==> config.mk <==
export PLATFORM = ihp-sg13g2
export DESIGN_NAME = engine_request_arbiter_n_to_1
export DESIGN_NICKNAME = d
export VERILOG_FILES = /design/src/rtl/engine_request_arbiter_n_to_1.sv
export SDC_FILE = /design/constraint.sdc
export NUM_CORES = 1
export LEC_CHECK = 0
export ABC_AREA = 1
export BUFFER_PORTS_ARGS = -buffer_cell sg13g2_buf_4
export CORE_ASPECT_RATIO = 2
export CORE_MARGIN = 20
export CORE_UTILIZATION = 54
export CTS_CLUSTER_DIAMETER = 150
export CTS_CLUSTER_SIZE = 5
export DETAILED_ROUTE_END_ITERATION = 7
export PLACE_DENSITY = 0.8
export REMOVE_ABC_BUFFERS = 1
export SLEW_MARGIN = 20
export SYNTH_ARGS = -nofsm -noshare
export SYNTH_HDL_FRONTEND = slang
export SYNTH_SLANG_ARGS = --single-unit
==> constraint.sdc <==
create_clock -name ap_clk -period 1.45 [get_ports ap_clk]
set_input_delay 0.3625 -clock ap_clk [delete_from_list [all_inputs] [get_ports ap_clk]]
set_output_delay 0.3625 -clock ap_clk [all_outputs]
set_load 0.005 [all_outputs]
==> src/rtl/engine_request_arbiter_n_to_1.sv <==
// Round-robin N-to-1 arbiter that pops engine request FIFOs and funnels the
// granted packets into a first-word-fall-through output buffer.
package engine_request_arbiter_pkg;
   localparam int unsigned PAYLOAD_W = 32;

   typedef struct packed {
      logic                 valid;
      logic [PAYLOAD_W-1:0] payload;
   } memory_request_packet_t;
endpackage

module engine_request_arbiter_n_to_1
   import engine_request_arbiter_pkg::*;
#(
   parameter int unsigned NUM_REQUESTORS     = 4,
   parameter int unsigned FIFO_DEPTH         = 16,
   parameter int unsigned ALMOST_FULL_THRESH = 12
) (
   input  logic                                        ap_clk,
   input  logic                                        areset_n,
   input  memory_request_packet_t [NUM_REQUESTORS-1:0] req_in,
   output logic [NUM_REQUESTORS-1:0]                   grant_out,
   output memory_request_packet_t                      req_out,
   input  logic                                        req_out_ready,
   output logic                                        fifo_almost_full,
   output logic                                        fifo_empty,
   output logic                                        arbiter_busy
);

   localparam int unsigned PTR_W  = $clog2(NUM_REQUESTORS);
   localparam int unsigned ADDR_W = $clog2(FIFO_DEPTH);
   localparam int unsigned CNT_W  = ADDR_W + 1;
   localparam logic [CNT_W-1:0] AF_THRESH = CNT_W'(ALMOST_FULL_THRESH);
   localparam logic [CNT_W-1:0] DEPTH_CNT = CNT_W'(FIFO_DEPTH);

   typedef enum logic [1:0] {
      ST_RESET,
      ST_IDLE,
      ST_BUSY,
      ST_PAUSE
   } state_t;

   logic [1:0]                rst_sync_q;
   logic                      rst_n;
   state_t                    state_q;
   logic                      busy_q;
   logic [NUM_REQUESTORS-1:0] grant_q, grant_d;
   logic [PTR_W-1:0]          rr_ptr_q, rr_ptr_d;
   logic [NUM_REQUESTORS-1:0] eligible;
   logic                      any_valid;
   logic                      can_grant;
   logic                      push, pop;
   logic [PAYLOAD_W-1:0]      push_payload;
   logic [CNT_W-1:0]          count_q, count_d, occupancy;
   logic [ADDR_W-1:0]         wr_ptr_q, rd_ptr_q;
   logic [PAYLOAD_W-1:0]      mem_q [FIFO_DEPTH];

   // Assert asynchronously, release on a clock edge so no flop sees a
   // recovery violation.
   always_ff @(posedge ap_clk or negedge areset_n) begin
      if (!areset_n) rst_sync_q <= '0;
      else           rst_sync_q <= {rst_sync_q[0], 1'b1};
   end
   assign rst_n = rst_sync_q[1];

   // A grant in flight has already been promised a buffer slot.
   assign push      = |grant_q;
   assign pop       = (count_q != '0) && req_out_ready;
   assign occupancy = count_q + CNT_W'(push);
   assign can_grant = (state_q == ST_BUSY) && (occupancy < AF_THRESH) &&
                      (occupancy < DEPTH_CNT);

   // NOTE: every always_comb output gets a default first so no path infers a latch.
   always_comb begin
      any_valid    = 1'b0;
      eligible     = '0;
      push_payload = '0;
      for (int unsigned i = 0; i < NUM_REQUESTORS; i++) begin
         any_valid    = any_valid | req_in[i].valid;
         eligible[i]  = req_in[i].valid & ~grant_q[i];
         push_payload = push_payload | (req_in[i].payload & {PAYLOAD_W{grant_q[i]}});
      end
   end

   // The requestor popped this cycle still shows its old head, hence the mask.
   always_comb begin
      logic [PTR_W-1:0] cand;
      int unsigned      sum;
      logic             found;
      grant_d  = '0;
      rr_ptr_d = rr_ptr_q;
      cand     = '0;
      sum      = 0;
      found    = 1'b0;
      for (int unsigned k = 0; k < NUM_REQUESTORS; k++) begin
         sum = 32'(rr_ptr_q) + k;
         if (sum >= NUM_REQUESTORS) sum = sum - NUM_REQUESTORS;
         cand = PTR_W'(sum);
         if (can_grant && !found && eligible[cand]) begin
            found          = 1'b1;
            grant_d[cand]  = 1'b1;
            rr_ptr_d       = (32'(cand) == NUM_REQUESTORS - 1) ? '0 : cand + 1'b1;
         end
      end
   end

   // NOTE: state registers use non-blocking assignments so every flop updates from pre-edge values.
   always_ff @(posedge ap_clk or negedge rst_n) begin
      if (!rst_n) begin
         state_q  <= ST_RESET;
         busy_q   <= 1'b0;
         grant_q  <= '0;
         rr_ptr_q <= '0;
      end else begin
         grant_q  <= grant_d;
         rr_ptr_q <= rr_ptr_d;
         case (state_q)
            ST_RESET: begin
               state_q <= ST_IDLE;
               busy_q  <= 1'b0;
            end
            ST_IDLE: begin
               if (any_valid) begin
                  state_q <= ST_BUSY;
                  busy_q  <= 1'b1;
               end
            end
            ST_BUSY: begin
               if (occupancy >= AF_THRESH) begin
                  state_q <= ST_PAUSE;
               end else if (!any_valid && !push) begin
                  state_q <= ST_IDLE;
                  busy_q  <= 1'b0;
               end
            end
            ST_PAUSE: begin
               if (occupancy < AF_THRESH) state_q <= ST_BUSY;
            end
            default: begin
               state_q <= ST_RESET;
               busy_q  <= 1'b0;
            end
         endcase
      end
   end

   assign count_d = count_q + CNT_W'(push) - CNT_W'(pop);

   always_ff @(posedge ap_clk or negedge rst_n) begin
      if (!rst_n) begin
         count_q  <= '0;
         wr_ptr_q <= '0;
         rd_ptr_q <= '0;
      end else begin
         count_q <= count_d;
         if (push) wr_ptr_q <= wr_ptr_q + 1'b1;
         if (pop)  rd_ptr_q <= rd_ptr_q + 1'b1;
      end
   end

   // NOTE: buffer storage is not reset; count_q alone decides which entries are live.
   always_ff @(posedge ap_clk) begin
      if (push) mem_q[wr_ptr_q] <= push_payload;
   end

   assign grant_out        = grant_q;
   assign req_out.valid    = (count_q != '0);
   assign req_out.payload  = mem_q[rd_ptr_q];
   assign fifo_empty       = (count_q == '0);
   assign fifo_almost_full = (occupancy >= AF_THRESH);
   assign arbiter_busy     = busy_q;

endmodule
**Word level (Yosys, flattened, before mapping)**

Memory sizes are Yosys's and may differ from the RTL's.
Index checks and enable logic that the tools add are counted.

- Flip-flop bits (word level): 24
- RAM bits: 512
- Bits of input ports: 135
- Output and inout port bits: 40
- Memories kept: 1

- Add/sub/neg operators: 15
- Magnitude comparators: 15
- Equality and inequality tests: 12
- Muxes and demuxes: 46
- Bitwise operators: 21
- Reduce and logical (&&, ||, !) cells: 28

Memory list:

| memory | depth | bits a word | read ports | clocked after Yosys merged registers in | wr ports | RTL line | RTL |
|---|---|---|---|---|---|---|---|
| mem_q | 16 | 32 | 1 | 0 | 1 | 56 | `logic [PAYLOAD_W-1:0] mem_q [FIFO_DEPTH];` |

Operators with widths:

| operator | count |
|---|---|
| $and A32 B32 Y32 | 4 |
| $or A32 B32 Y32 | 3 |
| $mux W2 | 16 |
| $mux W1 | 16 |
| $mux W4 | 4 |
| $logic_and A1 B1 Y1 | 15 |
| $eq A2 B2 Y1 const B | 6 |
| $lt A2 B3 Y1 const B | 4 |
| $or A4 B4 Y4 | 3 |
| $ge A3 B3 Y1 const B | 3 |
| $add A2 B1 Y2 const B | 4 |
| $add A4 B1 Y4 const B | 2 |
| $bmux W1 S2 | 4 |
| $demux W1 S2 | 4 |
| $ge A2 B1 Y1 const B | 4 |
| $pmux W2 S4 | 1 |
| $sub A2 B1 Y2 const B | 4 |
| $add A2 B2 Y3 const B | 2 |
| $ne A2 B2 Y1 const B | 3 |
| $add A5 B1 Y5 | 1 |
| $ge A5 B4 Y1 const B | 1 |
| $logic_not A1 Y1 | 5 |
| $logic_not A5 Y1 | 1 |
| $lt A5 B4 Y1 const B | 1 |
| other kinds (18) | 26 |

**Depth between registers and ports, before layout**

- Depth after elaboration: 19
- Mapped depth: 18
- Depth with buffers taken out: 15

**Worst setup path after synthesis**

No wires, ideal clock.

- Path type: register to register
- Start point: register grant_q[1] (netlist: grant_out[1])
- End point: register rr_ptr_q[0]
- Library setup time: 0.118 ns
- Arrival: 1.452 ns
- Slack: -0.120 ns
- Cell stages (with the launch flop): 19
- Buffers on the path: 3
- Cells stage by stage: dfrbpq_1 buf_16 nor2_2 nand2_2 buf_8 nand3_1 nor2_2 nand3_1 nand2_2 nand3_1 buf_4 a221oi_1 nand2_2 inv_4 nor2_2 nand2_2 nand2_1 nand2_2 nand2_2

- Word-level cells in the longest chain between the ends: 19
- Elaborated cells on any way between the ends: 33

RTL lines:

| element | RTL line | RTL |
|---|---|---|
| from (decl) | 47 | `logic [NUM_REQUESTORS-1:0] grant_q, grant_d;` |
| from (signal assigned) | 115 | `grant_q <= grant_d;` |
| $reduce_or A4 Y1 | 67 | `assign push = \|grant_q;` |
| $add A5 B1 Y5 | 69 | `assign occupancy = count_q + CNT_W'(push);` |
| $lt A5 B4 Y1 | 70 | `assign can_grant = (state_q == ST_BUSY) && (occupancy < AF_THRESH) &&` |
| $logic_and A1 B1 Y1 (2 in series) | 70 |  |
| $logic_and A1 B1 Y1 | 99 | `if (can_grant && !found && eligible[cand]) begin` |
| $mux W1 | 99 |  |
| $logic_not A1 Y1 | 99 |  |
| $logic_and A1 B1 Y1 (2 in series) | 99 |  |
| $mux W1 | 99 |  |
| $logic_not A1 Y1 | 99 |  |
| $logic_and A1 B1 Y1 (2 in series) | 99 |  |
| $mux W1 | 99 |  |
| $logic_not A1 Y1 | 99 |  |
| $logic_and A1 B1 Y1 (2 in series) | 99 |  |
| $reduce_bool A4 Y1 (no line) / $mux W2 (equally long branches) | - |  |
| to (signal assigned) | 116 | `rr_ptr_q <= rr_ptr_d;` |
| to (decl) | 48 | `logic [PTR_W-1:0] rr_ptr_q, rr_ptr_d;` |

Several ways; a longest one is shown, not always the timed one. The select of a mux whose other input is x is not followed.
A chain may end at the register's enable or synchronous reset.

==> flow_summary_export.csv <==
group,metric,value,unit
cts,cts_buffers,125,
cts,cts-root-buf,"buf_16",
power_and_ir_drop,internal_power,53.1,mW
timing,fin_ws,-0.574,ns
timing,tightest_slew,0.277,ns
place,io_buffers,174,
place,dpl_cell_area,57000,µm²
power_and_ir_drop,power.total,74.1,mW
timing,min_period_over_period,140,%
cells_and_area,num-fill-cells,2987,
detailed_routing,wirelength,131,mm
logic_synthesis,yosys.area.top_type,"dfrbpq_1",
cells_and_area,nets,3790,
floorplan,design.die.area,114000,µm²
logic_synthesis,avgSynthCellArea,18.2,µm²
detailed_routing,remaining_drc_errors,0,
power_and_ir_drop,seqPwrFrac,41.8,%
floorplan,fp.dieW,249,µm
power_and_ir_drop,p_switching,21.0,mW
cells_and_area,instances_no_fill,3659,
cts,path_clk_slew,0.02,ns
timing,fin_crit,2.02,ns
timing,skew,0.0196,ns
worst_setup_path,arrival,1.66,ns
logic_synthesis,synth_compound_area_share,11.9,%
global_route,grt_overflow,0,
hold_path,hold_class,"in2async",
cells_and_area,multiInputGateArea,18200,µm²
cts,clockBufferDepth,3,
run_status,outcome,"complete, but fails checks",
power_and_ir_drop,p_leak,1990,nW
worst_setup_path,reg2reg_slack,-0.22,ns
detailed_routing,first_pass_iters,5,
floorplan,fp.dieH,457,µm
timing,final_hold_viol_count,0,
global_route,grt_pass1_vias,23100,
global_route,grt_max_degree,17,
worst_setup_path,slowest_delay,0.22,ns
power_and_ir_drop,swShare,28.3,%
floorplan,ios,175,
worst_setup_path,path_class,"reg2out",
logic_synthesis,synthSimpleGateAreaFrac,10.7,%
global_route,antenna_found_initial,0,
cells_and_area,final_cell_area,65100,µm²
timing,drv_fanout,1,
run_status,violations,"max-fanout violations, negative setup slack",
detailed_routing,wl_per_cell,35.8,µm
worst_setup_path,endpoint_kind,"output pin",
logic_synthesis,synth_comb_area_leader,"multiplexers",
logic_synthesis,synth_top_area_share,55.9,%
worst_setup_path,crit_chain,"buf_8 > buf_16 > buf_2 > buf_2 > a21oi_1 > a221oi_1 > nor2_1 > o21ai_1 > nand2_2 > buf_4",
cts,clock_latency,0.35,ns
floorplan,nWellTaps,0,
floorplan,coreArea,85800,µm²
logic_synthesis,yosys_warnings,1,
power_and_ir_drop,p_comb_share,33.4,%
logic_synthesis,ys_types,31,
power_and_ir_drop,clock_power_share,24.8,%
cts,h-tree-depth,4,
timing,finalSetupViolCount,41,
place,place.gp.congestion,0.557,
worst_setup_path,cp-start-kind,"flop",
detailed_routing,vias,24900,
logic_synthesis,synthXorXnorAreaFrac,0.494,%
place,dp.cells,3474,
worst_setup_path,crit_top_cell,"buf_2",
global_route,track_usage,14.2,%
timing,drv_slew,0,
place,dp_hpwl,84.7,mm
logic_synthesis,ys_seq_elements,536,
timing,rsz0062_at_grt,"yes",
run,drv_cap,0,
cells_and_area,diodes,0,
cells_and_area,final_util,75.8,%
worst_setup_path,crit_path_top_delay_cell,"dfrbpq_2",
timing,clock.fmax,494,MHz
floorplan,start_util,54.8,%
logic_synthesis,yosys-top-cells-area,"dfrbpq_1, mux2_1, nand2_1, o21ai_1, a21oi_1",
logic_synthesis,syn-cell-area,47000,µm²
logic_synthesis,syn_inst,2580,
timing,finalSetupTns,-15.57,ns
cells_and_area,seqCellArea,26300,µm²
cts,cts_hold_buf,0,
detailed_routing,via_per_inst,6.80,
global_route,grt_pass1_wl,183,mm
detailed_routing,postRouteAntennaNets,0,
cells_and_area,area_growth,38.5,%
cts,tritoncts,"done",
logic_synthesis,synth.area.mux_share,14.7,%
worst_setup_path,required,1.09,ns
power_and_ir_drop,worst_ir_drop_vdd,39.2,mV
detailed_routing,initialDrtViolationCount,2349,
cts,clock_sinks,536,
floorplan,rows,109,
logic_synthesis,ys_seq_area_share,55.9,%
cells_and_area,drive_above_1_share,21.0,%
worst_setup_path,worstPathMaxFanout,5,
power_and_ir_drop,powerDensity,1140,nW/µm²
timing,maxSlewHeadroom,88.9,%
==> logic make-up (layout without fill, tap and decap cells) <==
| kind of cell | count (synthesis) | count (layout) |
|---|---|---|
| flip-flops | 536 | 536 |
| other | 1 | 513 |
| AO/OA/AOI/OAI | 587 | 587 |
| multiplexers | 382 | 382 |
| buffers and inverters | 427 | 994 |
| XOR/XNOR | 16 | 16 |
| AND/OR/NAND/NOR | 631 | 631 |
==> Yosys cell counts, drive strengths merged <==
library cell    n
dfrbpq        536
tiehi           1
a21o            2
buf           262
nor3           17
nand3         121
xor2            3
xnor2          13
nand2b          2
and3            2
nand2         381
a221oi         28
mux2          382
nor2b           3
a22oi          48
and2            1
a21oi         216
o21ai         293
or4             1
nand4          36
inv           165
nor2           67
==> critical path: cells and delay by family, from the launching register on <==
kind            cells  cell delay, ns
compound gates      3            0.38
buf+inv             5            0.48
flops               1            0.22
simple gates        2            0.21
==> flip-flops by register name, indices dropped and copies added, names as in the netlist <==
register and cells:
count_q 5, wr_ptr_q 4, arbiter_busy 1, state_q 2
grant_out 4, rr_ptr_q 2, rd_ptr_q 4, mem_q 512
rst_sync_q 2
==> per-layer routing <==
metal	up-vias	track usage, %	wire (µm)
Metal5	-	0.0213	170
Metal4	43	2.80	17200
Metal3	2053	17.7	45900
Metal2	11800	38.8	67600
Metal1	10900	-	-
==> metrics by stage <==
stage | hold slack (ns) | setup slack, ns
global route | 0.0875 | -0.766
CTS | 0.128 | -0.510
finish | 0.186 | -0.574
floorplan | 0.184 | -4.22
global placement | 0.186 | -0.149
detailed placement | 0.184 | -0.211
==> final timing paths <==
| check | start | end | depth (start not counted) |
|---|---|---|---|
| worst max-delay path | rd_ptr_q[0] | req_out[15] | 10 |
| worst min-delay path | areset_n | rst_sync_q[0] | 1 |
| worst max register to register | grant_out[2] | rr_ptr_q[0] | 17 |
| worst min register to register | rst_sync_q[0] | rst_sync_q[1] | 0 |
| max in group asynchronous | rst_sync_q[1] | rr_ptr_q[0] | 1 |
| min in group ap_clk | rst_sync_q[0] | rst_sync_q[1] | 0 |
==> final cells by class <==
type	count	share of cell area, %
repair buffers	698	15.5
clock inverters	1	0.00837
flip-flops and latches	536	40.4
tie cells	513	5.72
clock buffers	130	9.03
inverters	165	1.42
multi-input cells	1616	28.0
==> power groups by stage <==
stage	clock network [mW]	logic [mW]	registers (mW)
floorplan	0	10.0	30.6
global placement	0	19.9	30.5
detailed placement	0	20.6	30.8
CTS	18.2	22.4	30.7
global route	18.8	26.4	31.3
finish	18.4	24.8	31.0
==> what timing repair did <==
item	CTS	global route
pin swaps	67	99
endpoints found under the hold margin	0	0
endpoints found under the setup margin	380	394
gates cloned	0	0
setup buffers	37	29
resized for setup	143	155
==> cells in the final DEF (no fill, tap or decap), types with 2 or more instances in the layout <==
master and instances:
nand2_1 348, nand2_2 33, nand2b_1 2, xnor2_1 13, tiehi 513, inv_4 2
inv_2 9, nand4_1 36, a21oi_2 26, o21ai_1 293, inv_1 155, a22oi_1 48
buf_1 174, nor3_2 16, xor2_1 3, dfrbpq_2 5, a21o_1 2, buf_2 126
a221oi_1 28, dfrbpq_1 531, buf_16 153, buf_4 246, nor2_1 45, mux2_1 382
nor2b_2 2, a21oi_1 190, nand3_1 121, and3_1 2, nor2_2 22, buf_8 129
(Power assumes the default switching activity.)
